<file path="config.mk">
export PLATFORM = asap7
export DESIGN_NAME = uart_word_sequencer
export DESIGN_NICKNAME = d
export VERILOG_FILES = /design/src/rtl/uart_word_sequencer.sv
export SDC_FILE = /design/constraint.sdc
export NUM_CORES = 1
export LEC_CHECK = 0
export ABC_AREA = 1
export BUFFER_PORTS_ARGS = -buffer_cell BUFx2_ASAP7_75t_R
export CAP_MARGIN = 0
export CELL_PAD_IN_SITES_DETAIL_PLACEMENT = 1
export CELL_PAD_IN_SITES_GLOBAL_PLACEMENT = 1
export CORE_MARGIN = 1
export CORE_UTILIZATION = 39
export CORNER = WC
export DETAILED_ROUTE_END_ITERATION = 16
export PLACE_DENSITY = 0.79
export SYNTH_ARGS = -nofsm -noshare
export SYNTH_HDL_FRONTEND = slang
export SYNTH_SLANG_ARGS = --single-unit
</file>
<file path="constraint.sdc">
# times in ps, capacitances in fF
create_clock -name clk -period 469 [get_ports clk]
set_input_delay 93.8 -clock clk [delete_from_list [all_inputs] [get_ports clk]]
set_output_delay 93.8 -clock clk [all_outputs]
set_load 1 [all_outputs]
</file>
<file path="src/rtl/uart_word_sequencer.sv">
// Sequences one 16-bit word through the UART byte datapath: MS byte then LS byte out, matching bytes back in.
// Optional per-byte timeout enabled by defining SEQ_TIMEOUT_EN.
module uart_word_sequencer #(
  parameter int unsigned TIMEOUT_CYCLES = 2_000_000
) (
  input  logic        clk,
  input  logic        reset,
  input  logic        start,
  input  logic [15:0] word,
  output logic [7:0]  tx_data,
  output logic        tx_wr,
  output logic        tx_en,
  input  logic        tx_busy,
  output logic        rx_en,
  input  logic [7:0]  rx_data,
  input  logic        rx_valid,
  input  logic        rx_ferror,
  input  logic        rx_perror,
  output logic        ready,
  output logic        done,
  output logic [15:0] rx_word,
  output logic        error
);

  typedef enum logic [2:0] {
    IDLE, LOAD, WAIT_BUSY, WAIT_TXDONE, WAIT_RX, FINISH
  } state_t;

  state_t      state_q, state_d;
  logic        sel_q, sel_d;
  logic [15:0] word_q, word_d;
  logic [7:0]  ms_hold_q, ms_hold_d;
  logic [15:0] rx_word_q, rx_word_d;
  logic        error_q, error_d;
  logic [7:0]  tx_data_q, tx_data_d;
  logic        tx_wr_q, tx_wr_d;
  logic        tx_en_q, tx_en_d;
  logic        rx_en_q, rx_en_d;
  logic        ready_q, ready_d;
  logic        done_q, done_d;

  logic        rx_event;
  logic        capture;
  logic [7:0]  got_byte;
  logic        got_err;

`ifdef SEQ_TIMEOUT_EN
  localparam logic [20:0] CNT_LAST = 21'(TIMEOUT_CYCLES - 1);
  logic [20:0] cnt_q, cnt_d;
  logic        in_wait;
`endif

  always_comb begin
    // NOTE: every _d takes its _q value first, so no branch below can leave one unassigned and infer a latch.
    state_d   = state_q;
    sel_d     = sel_q;
    word_d    = word_q;
    ms_hold_d = ms_hold_q;
    rx_word_d = rx_word_q;
    error_d   = error_q;
    tx_data_d = tx_data_q;
    rx_event  = rx_valid | rx_ferror | rx_perror;
    capture   = 1'b0;
    got_byte  = rx_data;
    got_err   = rx_ferror | rx_perror;

    case (state_q)
      IDLE: begin
        if (start) begin
          word_d  = word;
          sel_d   = 1'b0;
          error_d = 1'b0;
          state_d = LOAD;
        end
      end
      LOAD:      state_d = WAIT_BUSY;
      WAIT_BUSY: if (tx_busy) state_d = WAIT_TXDONE;
      WAIT_TXDONE: begin
        // A fast loopback can return the byte before we see busy drop; take it here.
        if (rx_event)      capture = 1'b1;
        else if (!tx_busy) state_d = WAIT_RX;
      end
      WAIT_RX:   capture = rx_event;
      FINISH:    state_d = IDLE;
      default:   state_d = IDLE;
    endcase

`ifdef SEQ_TIMEOUT_EN
    in_wait = (state_q == WAIT_BUSY) || (state_q == WAIT_TXDONE) || (state_q == WAIT_RX);
    cnt_d   = cnt_q;
    if (state_q == LOAD) cnt_d = '0;
    else if (in_wait)    cnt_d = cnt_q + 21'd1;
    // A lost byte is filled with 8'hBB and the sequence carries on as if it arrived.
    if (in_wait && (cnt_q == CNT_LAST) && !capture) begin
      capture  = 1'b1;
      got_byte = 8'hBB;
      got_err  = 1'b1;
    end
`endif

    if (capture) begin
      error_d = error_q | got_err;
      if (!sel_q) begin
        ms_hold_d = got_byte;
        sel_d     = 1'b1;
        state_d   = LOAD;
      end else begin
        rx_word_d = {ms_hold_q, got_byte};
        state_d   = FINISH;
      end
    end

    // Outputs are registered, so they are decoded from the state being entered.
    tx_wr_d = (state_d == LOAD);
    tx_en_d = (state_d == LOAD) || (state_d == WAIT_BUSY) || (state_d == WAIT_TXDONE);
    rx_en_d = tx_en_d || (state_d == WAIT_RX);
    ready_d = (state_d == IDLE);
    done_d  = (state_d == FINISH);
    if (state_d == LOAD) tx_data_d = sel_d ? word_d[7:0] : word_d[15:8];
  end

  // NOTE: sequential state uses non-blocking assignments only, so every flop samples pre-edge values.
  always_ff @(posedge clk) begin
    if (reset) begin
      state_q   <= IDLE;
      sel_q     <= 1'b0;
      word_q    <= '0;
      ms_hold_q <= '0;
      rx_word_q <= '0;
      error_q   <= 1'b0;
      tx_data_q <= '0;
      tx_wr_q   <= 1'b0;
      tx_en_q   <= 1'b0;
      rx_en_q   <= 1'b0;
      ready_q   <= 1'b1;
      done_q    <= 1'b0;
`ifdef SEQ_TIMEOUT_EN
      cnt_q     <= '0;
`endif
    end else begin
      state_q   <= state_d;
      sel_q     <= sel_d;
      word_q    <= word_d;
      ms_hold_q <= ms_hold_d;
      rx_word_q <= rx_word_d;
      error_q   <= error_d;
      tx_data_q <= tx_data_d;
      tx_wr_q   <= tx_wr_d;
      tx_en_q   <= tx_en_d;
      rx_en_q   <= rx_en_d;
      ready_q   <= ready_d;
      done_q    <= done_d;
`ifdef SEQ_TIMEOUT_EN
      cnt_q     <= cnt_d;
`endif
    end
  end

  assign tx_data = tx_data_q;
  assign tx_wr   = tx_wr_q;
  assign tx_en   = tx_en_q;
  assign rx_en   = rx_en_q;
  assign ready   = ready_q;
  assign done    = done_q;
  assign rx_word = rx_word_q;
  assign error   = error_q;

endmodule

</file>
==> results of run 1 <==
==> what timing repair did <==
| action | 4_1_cts | 5_1_grt |
|---|---|---|
| gates resized for setup | 0 | 1 |
| setup buffers | 0 | 3 |
| setup endpoints to repair | 0 | 8 |
==> power groups by stage <==
stage | clock (W) | combinational [W] | sequential [W]
after floorplan | 0 | 0.0000594 | 0.000140
after CTS | 0.000111 | 0.0000743 | 0.000136
after detailed placement | 0 | 0.0000740 | 0.000141
after global placement | 0 | 0.0000730 | 0.000141
after global routing | 0.000115 | 0.0000788 | 0.000136
final | 0.000110 | 0.0000740 | 0.000136
==> cells in the mapped netlist, drive strengths merged <==
cell type,number
AND3,4
AOI21,14
DFFHQN,58
BUF,13
OAI21,51
AO21,1
AND2,19
NAND2,34
AO22,16
OR3,1
NAND3,2
NOR2,30
NOR3,2
INV,63
==> registers in the layout (all words and copies together), names as in the netlist, 3 cells and up <==
register	cells
rx_word	16
word_q	16
ms_hold_q	8
tx_data	8
state_q	3
==> path summary, 6_finish.rpt <==
| path | endpoint | cells after the start | slack, ps |
|---|---|---|---|
| max | tx_data[7] | 9 | 17 |
| min | tx_wr | 2 | 23 |
| max reg2reg | tx_data[7] | 9 | 17 |
| min reg2reg | ms_hold_q[5] | 1 | 77 |
==> routing by layer <==
layer  GRT usage [%]  routed length [um]
M7                 0                   0
M6                 0                   0
M5             2.124                  23
M4             3.053                  49
M3             13.54                 366
M2             11.84                 270
==> layout make-up <==
cell class	instances	area, um^2	area share [%]
Clock inverter	3	0.2479	0.5102
Inverter	63	2.829	5.822
Multi-Input combinational cell	174	18.98	39.08
Timing Repair Buffer	74	5.497	11.31
Clock buffer	13	1.939	3.992
Tap cell	74	2.158	4.442
Sequential cell	58	16.93	34.84
==> logic make-up after synthesis <==
group / after synthesis
buffers and inverters: 76
AO/OA/AOI/OAI: 82
flip-flops: 58
AND/OR/NAND/NOR: 92
==> per-stage QoR <==
step | power, W | worst slack, ps | utilization, % | instances | hold slack, ps
global placement | 0.0002139 | 13.44 | 45.93 | 440 | 77.55
floorplan | 0.0001993 | 9.269 | - | 308 | 75.60
global route | 0.0003304 | -1.298 | 48.42 | 459 | 15.15
finish | 0.0003195 | 16.60 | 48.42 | 459 | 23.34
CTS | 0.0003212 | 2.335 | 48.11 | 456 | 20.79
detailed placement | 0.0002149 | 9.932 | 45.93 | 440 | 78.56
==> worst max-delay path, delay by kind of cell, from the launching register on <==
kind / cells / cell delay, ps
and+or+nand+nor: 7 / 231
DFF: 1 / 128
buffers and inverters: 1 / 63
AOI/OAI and AO/OA: 1 / 25
==> flow_metrics.py, run 1 <==
metrics = {
    "cts": {
        "cts_buffers": 9,
        "htree_levels": 3,
        "root_buffer": "BUFx2",
        "ctsHoldBuffers": 0,
        "cts.sinks": 58,
        "cts_buffer_depth": 2,
        "clk-insertion-delay-late_ps": 94,
        "cts_tree": "done",
        "clkTransAtPathRegs_ps": 49,
    },
    "yosys": {
        "synthXorXnorAreaFrac_pct": 0,
        "syn-cell-area_um2": 39.91,
        "synth-compound-area-share_pct": 24.48,
        "yosys.area_share.simple_pct": 23.09,
        "synth_fp_nets": 339,
        "ys_seq_elements": 58,
        "yosys.area.top_type": "DFFHQNx1",
        "synth_comb_area_leader": "compound AO/OA/AOI/OAI gates",
        "synth_cells": 308,
        "yosysWarnings": 1,
        "synth_top_area_share_pct": 42.38,
        "syn_area_per_cell_um2": 0.1296,
        "synth_adder_area_share_pct": 0,
        "ys_types": 20,
        "synth_seq_area_share_pct": 42.38,
        "synthTopCellsByArea": "DFFHQNx1 (42%), OAI21x1 (15%), NAND2x1 (7.0%), INVx1 (6.6%), AO22x1 (5.3%)",
    },
    "drt": {
        "viasPerCell": 5.566,
        "wl_per_cell_um": 1.547,
        "first_pass_iters": 4,
        "vias": 2555,
        "drt-total-wl_um": 710,
        "drc_errors": 0,
        "drt_iter0_drc": 29,
        "ant_nets": 0,
    },
    "flow_run": {
        "max_cap_violations": 0,
    },
    "sta": {
        "finalClockSkew_ps": 8.074,
        "setup_viol": 0,
        "fmax_mhz": 2210,
        "fin_crit_ps": 452.4,
        "max_slew_margin_pct": 46.07,
        "tns_ps": 0,
        "maxSlewViolCount": 0,
        "period_share_pct": 96.46,
        "tightest_slew_ps": 172.6,
        "rsz0062_at_grt": "true",
        "final_hold_viol_count": 0,
    },
    "power": {
        "p_leak_nw": 587.5,
        "powerDensity_mw_per_mm2": 6577,
        "pwr-share-clk_pct": 34.4,
        "ir_worst_vdd_mv": 2.699,
        "seq_power_share_pct": 42.5,
        "pwr-share-comb_pct": 23.2,
        "swShare_pct": 29.52,
        "internal_power_w": 0.0002246,
        "p_switching_w": 0.00009431,
    },
    "cells_and_area": {
        "diodes": 0,
        "mostFrequentLayoutCells": "BUFx2 (80), INVx1 (59), DFFHQNx1 (57)",
        "fillers": 691,
        "final_common_cell": "BUFx2",
        "drive_gt1_share_pct": 33.51,
        "final_area_um2": 48.58,
        "finalNetCount": 411,
        "areaGrowthSynthToFinish_pct": 21.74,
    },
    "setup_path": {
        "cp_slowest_cell": "DFFHQNx2",
        "critPathRequiredTime_ps": 561,
        "worstPathArrival_ps": 545,
        "crit_path_frequent_cell": "NAND2x1",
        "setup.worst_path.start_class": "flop",
        "path_cells": "NAND2x1 -> NOR2x2 -> BUFx3 -> NAND2x1 -> OAI21x1 -> NAND2x1 -> NAND2x1 -> NOR2x1 -> NOR2x2",
        "critical_path_class": "flop to flop",
        "crit_path_start": "state_q[1]",
        "crit_path_end_kind": "flop",
        "crit_fanout": 14,
        "r2r-start": "state_q[1]",
        "slowest_delay_ps": 128,
    },
    "floorplanning": {
        "chipWidth_um": 12.12,
        "fp.dieH_um": 12.12,
        "num_rows": 37,
        "die-area_um2": 146.8,
        "start_util_pct": 39.77,
        "boundaryPins": 61,
        "core-area_um2": 100.3,
    },
    "grt": {
        "grt_pass1_vias": 2798,
        "gr-total-overflow": 0,
        "grt_pass1_wl_um": 1195,
        "grt_usage_pct": 6.290,
        "grt_max_degree": 27,
    },
    "place": {
        "globalplace.congestion": 0.5368,
        "dpl_cell_area_um2": 46.09,
        "numPortBuffers": 60,
        "dp_hpwl_um": 569.2,
    },
    "hold_path": {
        "worst_hold_startpoint": "reset",
        "hp-class": "input pin to flop",
    },
    "status": {
        "status": "completed",
    },
}
Note: power is estimated with default switching activity, not from simulation.
==> run 2: changes to the inputs <==
--- a/config.mk
+++ b/config.mk
@@ -14,6 +14,7 @@
 export CORE_UTILIZATION = 39
 export CORNER = WC
 export DETAILED_ROUTE_END_ITERATION = 16
+export GPL_TIMING_DRIVEN = 0
 export PLACE_DENSITY = 0.79
 export SYNTH_ARGS = -nofsm -noshare
 export SYNTH_HDL_FRONTEND = slang
==> flow_metrics.py, run 2 (synthesized netlist as in run 1, its figures left out) <==
metrics = {
    "power": {
        "p_leak_nw": 620.6,
        "ir_worst_vdd_mv": 2.272,
        "powerDensity_mw_per_mm2": 6764,
    },
    "drt": {
        "ant_nets": 0,
        "route.m4.wl_um": 41,
        "wl_m2_um": 305,
        "vias": 2576,
        "drt_iter0_drc": 64,
        "first_pass_iters": 4,
        "drc_errors": 0,
        "drt-total-wl_um": 726,
        "wl_per_cell_um": 1.551,
        "viasPerCell": 5.504,
        "m3WireLength_um": 351,
    },
    "cells_and_area": {
        "fillers": 705,
        "areaGrowthSynthToFinish_pct": 25.43,
        "finalNetCount": 420,
        "final_common_cell": "BUFx2",
        "multi_input_area_um2": 19.04,
        "mostFrequentLayoutCells": "BUFx2 (82), INVx1 (60), DFFHQNx1 (58)",
        "drive_gt1_share_pct": 34.77,
        "final_cells": 468,
        "register_area_um2": 16.91,
        "diodes": 0,
    },
    "setup_path": {
        "crit_fanout": 10,
        "critical_path_class": "flop to flop",
        "r2r-start": "state_q[1]",
        "r2r_end": "rx_word[7]",
        "crit_path_end_kind": "flop",
        "r2r_cells": 9,
        "critPathRequiredTime_ps": 541,
        "setup.worst_path.start_class": "flop",
        "worstPathArrival_ps": 521,
        "rrSetupSlack_ps": 20,
    },
    "grt": {
        "gr-total-overflow": 0,
        "grt_pass1_vias": 2738,
        "grt_usage_pct": 6.590,
        "grt_pass1_wl_um": 1237,
        "grt_max_degree": 12,
    },
    "floorplanning": {
        "start_util_pct": 39.77,
        "chipWidth_um": 12.12,
        "core-area_um2": 100.3,
        "fp.dieH_um": 12.12,
        "boundaryPins": 61,
        "die-area_um2": 146.8,
        "num_rows": 37,
    },
    "flow_run": {
        "max_cap_violations": 0,
    },
    "sta": {
        "period_share_pct": 95.65,
        "max_slew_margin_pct": 66.76,
        "fin_crit_ps": 448.6,
        "fmax_mhz": 2229,
        "finalClockSkew_ps": 7.991,
        "tightest_slew_ps": 106.4,
        "maxSlewViolCount": 0,
        "rsz0062_at_grt": "false",
        "setup_viol": 0,
        "tns_ps": 0,
        "final_hold_viol_count": 0,
    },
    "status": {
        "status": "completed",
    },
    "cts": {
        "cts.sinks": 58,
        "root_buffer": "BUFx2",
        "cts_tree": "done",
        "cts_buffers": 9,
        "cts_buffer_depth": 2,
        "clk-insertion-delay-late_ps": 93,
        "htree_levels": 3,
        "clkTransAtPathRegs_ps": 53,
    },
    "place": {
        "place_inst": 442,
        "dp_hpwl_um": 579.1,
        "numPortBuffers": 60,
        "globalplace.congestion": 0.5017,
    },
    "hold_path": {
        "worst_hold_startpoint": "reset",
        "hp-class": "input pin to flop",
        "holdPathEnd": "tx_wr",
        "holdPathStages": 2,
    },
}
[run 2: per-stage QoR]
step / cell area (um^2) / hold slack [ps] / utilization [%] / setup slack (ps) / total power [W]
2_1_floorplan: 39.91 / 75.60 / - / 9.269 / 0.0001993
4_1_cts: 49.88 / 16.68 / 49.71 / 6.620 / 0.0003409
5_1_grt: 50.05 / 12.64 / 49.88 / 1.547 / 0.0003502
3_3_place_gp: 46.44 / 77.84 / 46.28 / -35.09 / 0.0002148
3_5_place_dp: 46.44 / 78.59 / 46.28 / -41.78 / 0.0002159
6_report: 50.05 / 20.03 / 49.88 / 20.40 / 0.0003386
[run 2: layer usage]
metal	part of all wire (%)	vias up	global-route usage, %
M1	-	1120	-
M2	42	1323	13.95
M3	48	97	13.07
M4	5.6	36	2.702
M5	3.9	0	2.515
M6	0	0	0
M7	0	-	0
[run 2: worst max path at each step]
stage	from	end	cells past startpoint	slack, ps
global route	state_q[1]	rx_word[13]	9	2
global placement	state_q[0]	tx_data[1]	8	-35
detailed placement	state_q[0]	tx_data[1]	8	-42
finish	state_q[1]	rx_word[7]	9	20
CTS	state_q[1]	rx_word[7]	9	7
floorplan	state_q[0]	tx_data[0]	8	9
[run 2: worst max-delay path: stages (launching register included)]
cell and delay (ps):
DFFHQNx1 89, BUFx6f 38, NAND2x1 34, BUFx6f 47
NOR2x1 30, OAI21x1 32, NOR2x1 35, NOR2x2 33
BUFx2 47, AO22x1 39
[run 2: repair_timing]
item                                    4_1_cts  5_1_grt
resized for setup                             2        2
pin swaps                                     3        1
hold buffers                                  0        0
setup buffers                                 8        2
endpoints found under the setup margin       18       17
gates cloned                                  0        0
[run 2: report_power, final]
part / internal, W / total [W] / switching (W)
clock: 0.0000769 / 0.000123 / 0.0000460
combinational: 0.0000334 / 0.0000808 / 0.0000470
sequential: 0.000131 / 0.000135 / 0.00000392
total: 0.000241 / 0.000339 / 0.0000969
[run 2: area by class of cell]
cell class / count / share of cell area [%]
repair buffers: 70 / 10.81
clock buffers: 14 / 4.573
clock inverters: 2 / 0.3495
flip-flops and latches: 58 / 33.79
inverters: 63 / 5.622
plain buffers: 13 / 2.505
well taps: 74 / 4.311
multi-input cells: 174 / 38.04
==> run 3: changes to the inputs <==
--- a/config.mk
+++ b/config.mk
@@ -10,6 +10,7 @@
 export CAP_MARGIN = 0
 export CELL_PAD_IN_SITES_DETAIL_PLACEMENT = 1
 export CELL_PAD_IN_SITES_GLOBAL_PLACEMENT = 1
+export CORE_ASPECT_RATIO = 1.2
 export CORE_MARGIN = 1
 export CORE_UTILIZATION = 39
 export CORNER = WC
==> flow_metrics.py, run 3 (synthesized netlist as in run 1, its figures left out) <==
metrics = {
    "cts": {
        "cts_buffer_depth": 2,
        "ctsHoldBuffers": 0,
        "htree_levels": 3,
        "cts.sinks": 58,
        "root_buffer": "BUFx4",
        "clkTransAtPathRegs_ps": 31,
        "clk-insertion-delay-late_ps": 88,
        "cts_tree": "done",
        "cts_buffers": 9,
    },
    "cells_and_area": {
        "areaGrowthSynthToFinish_pct": 23.64,
        "mostFrequentLayoutCells": "BUFx2 (73), INVx1 (60), DFFHQNx1 (58)",
        "final_common_cell": "BUFx2",
        "register_area_um2": 16.91,
        "final_cells": 473,
        "fillers": 702,
        "finalNetCount": 419,
        "fin_util_pct": 49.76,
        "drive_gt1_share_pct": 34.61,
        "diodes": 0,
        "multi_input_area_um2": 19.04,
    },
    "drt": {
        "m3WireLength_um": 351,
        "wl_m2_um": 283,
        "drt-total-wl_um": 726,
        "drc_errors": 0,
        "drt_iter0_drc": 34,
        "route.m4.wl_um": 54,
        "ant_nets": 0,
        "top_layer_used": "M5",
        "vias": 2606,
        "viasPerCell": 5.510,
        "wl_per_cell_um": 1.535,
        "first_pass_iters": 3,
    },
    "sta": {
        "rsz0062_at_grt": "false",
        "final_hold_viol_count": 0,
        "tightest_slew_ps": 107.5,
        "fin_crit_ps": 443.2,
        "max_slew_margin_pct": 66.42,
        "maxSlewViolCount": 0,
        "setup_viol": 0,
        "finalClockSkew_ps": 5.363,
        "period_share_pct": 94.50,
        "fmax_mhz": 2256,
    },
    "place": {
        "numPortBuffers": 60,
        "globalplace.congestion": 0.5018,
        "place_inst": 448,
        "dp_hpwl_um": 583,
    },
    "grt": {
        "grt_pass1_vias": 2737,
        "grt_pass1_wl_um": 1228,
        "gr-total-overflow": 0,
        "grt_max_degree": 11,
        "grt_usage_pct": 6.647,
    },
    "setup_path": {
        "r2r_cells": 9,
        "critical_path_class": "flop to flop",
        "r2r-start": "state_q[2]",
        "crit_fanout": 9,
        "critPathRequiredTime_ps": 552,
        "worstPathArrival_ps": 527,
        "crit_path_end_kind": "flop",
        "crit_path_frequent_cell": "NOR2x2",
        "rrSetupSlack_ps": 26,
        "setup.worst_path.start_class": "flop",
        "cp_slowest_cell": "DFFHQNx1",
        "r2r_end": "tx_data[5]",
        "slowest_delay_ps": 83,
        "path_cells": "BUFx6f -> NAND2x2 -> NOR2x2 -> NOR2x2 -> NOR2x2 -> NAND2x1 -> NAND2x1 -> NOR2x1 -> NOR2x2",
    },
    "floorplanning": {
        "fp.dieH_um": 13.08,
        "die-area_um2": 147.0,
        "chipWidth_um": 11.23,
        "core-area_um2": 99.14,
        "num_rows": 40,
        "start_util_pct": 40.25,
        "boundaryPins": 61,
    },
    "hold_path": {
        "holdPathStages": 2,
        "hp-class": "input pin to flop",
        "holdPathEnd": "sel_q",
        "worst_hold_startpoint": "reset",
    },
    "power": {
        "ir_worst_vdd_mv": 2.113,
        "p_leak_nw": 597.2,
        "powerDensity_mw_per_mm2": 6224,
        "power_w": 0.0003071,
    },
    "status": {
        "status": "completed",
    },
    "flow_run": {
        "max_cap_violations": 0,
    },
}
run 3: worst max-delay path, delay by kind of cell, from the launching register on:
family                 cells  cell delay (ps)
flip-flops                 1               83
buffers and inverters      1               38
AND/OR/NAND/NOR            8              312
run 3: final cells by class:
class	instances	area share (%)
clock buffer	13	3.162
inverter	63	5.703
sequential	58	34.28
buffer	13	2.571
multi-input combinational	174	38.59
clock inverter	3	0.4433
timing repair buffer	69	10.52
tap	80	4.728
run 3: worst max-delay path by stage:
stage,from,end,slack [ps],cells past startpoint
finish,state_q[2],tx_data[5],26,9
global route,state_q[2],tx_data[4],2,9
CTS,state_q[0],tx_data[4],2,9
detailed placement,state_q[0],tx_data[5],-39,8
global placement,state_q[0],tx_data[5],-30,8
floorplan,state_q[0],tx_data[0],9,8
run 3: where the power goes:
group          internal, W  switching (W)
clock network    0.0000489      0.0000425
registers         0.000131     0.00000378
logic            0.0000327      0.0000472
run 3: repair_timing:
action,4_1_cts,5_1_grt
hold endpoints to repair,0,0
setup endpoints to repair,18,19
gates resized for setup,3,2
pin swaps,2,2
setup buffers,7,2
run 3: routing by layer:
| metal | vias up | track usage [%] |
|---|---|---|
| M7 | - | 0 |
| M6 | 0 | 0 |
| M5 | 0 | 3.392 |
| M4 | 35 | 2.438 |
| M3 | 95 | 13.31 |
| M2 | 1358 | 13.51 |
| M1 | 1118 | - |
run 3: through the flow:
| stage | hold WS [ps] | area, um^2 | TNS (ps) | setup WS (ps) |
|---|---|---|---|---|
| after floorplan | 75.60 | 39.91 | 0 | 9.269 |
| after global placement | 77.38 | 46.61 | -491.2 | -29.65 |
| after detailed placement | 78.58 | 46.61 | -592.6 | -38.72 |
| after CTS | 26.97 | 49.03 | 0 | 1.806 |
| after global routing | 29.69 | 49.34 | 0 | 1.745 |
| final | 35.02 | 49.34 | 0 | 25.81 |
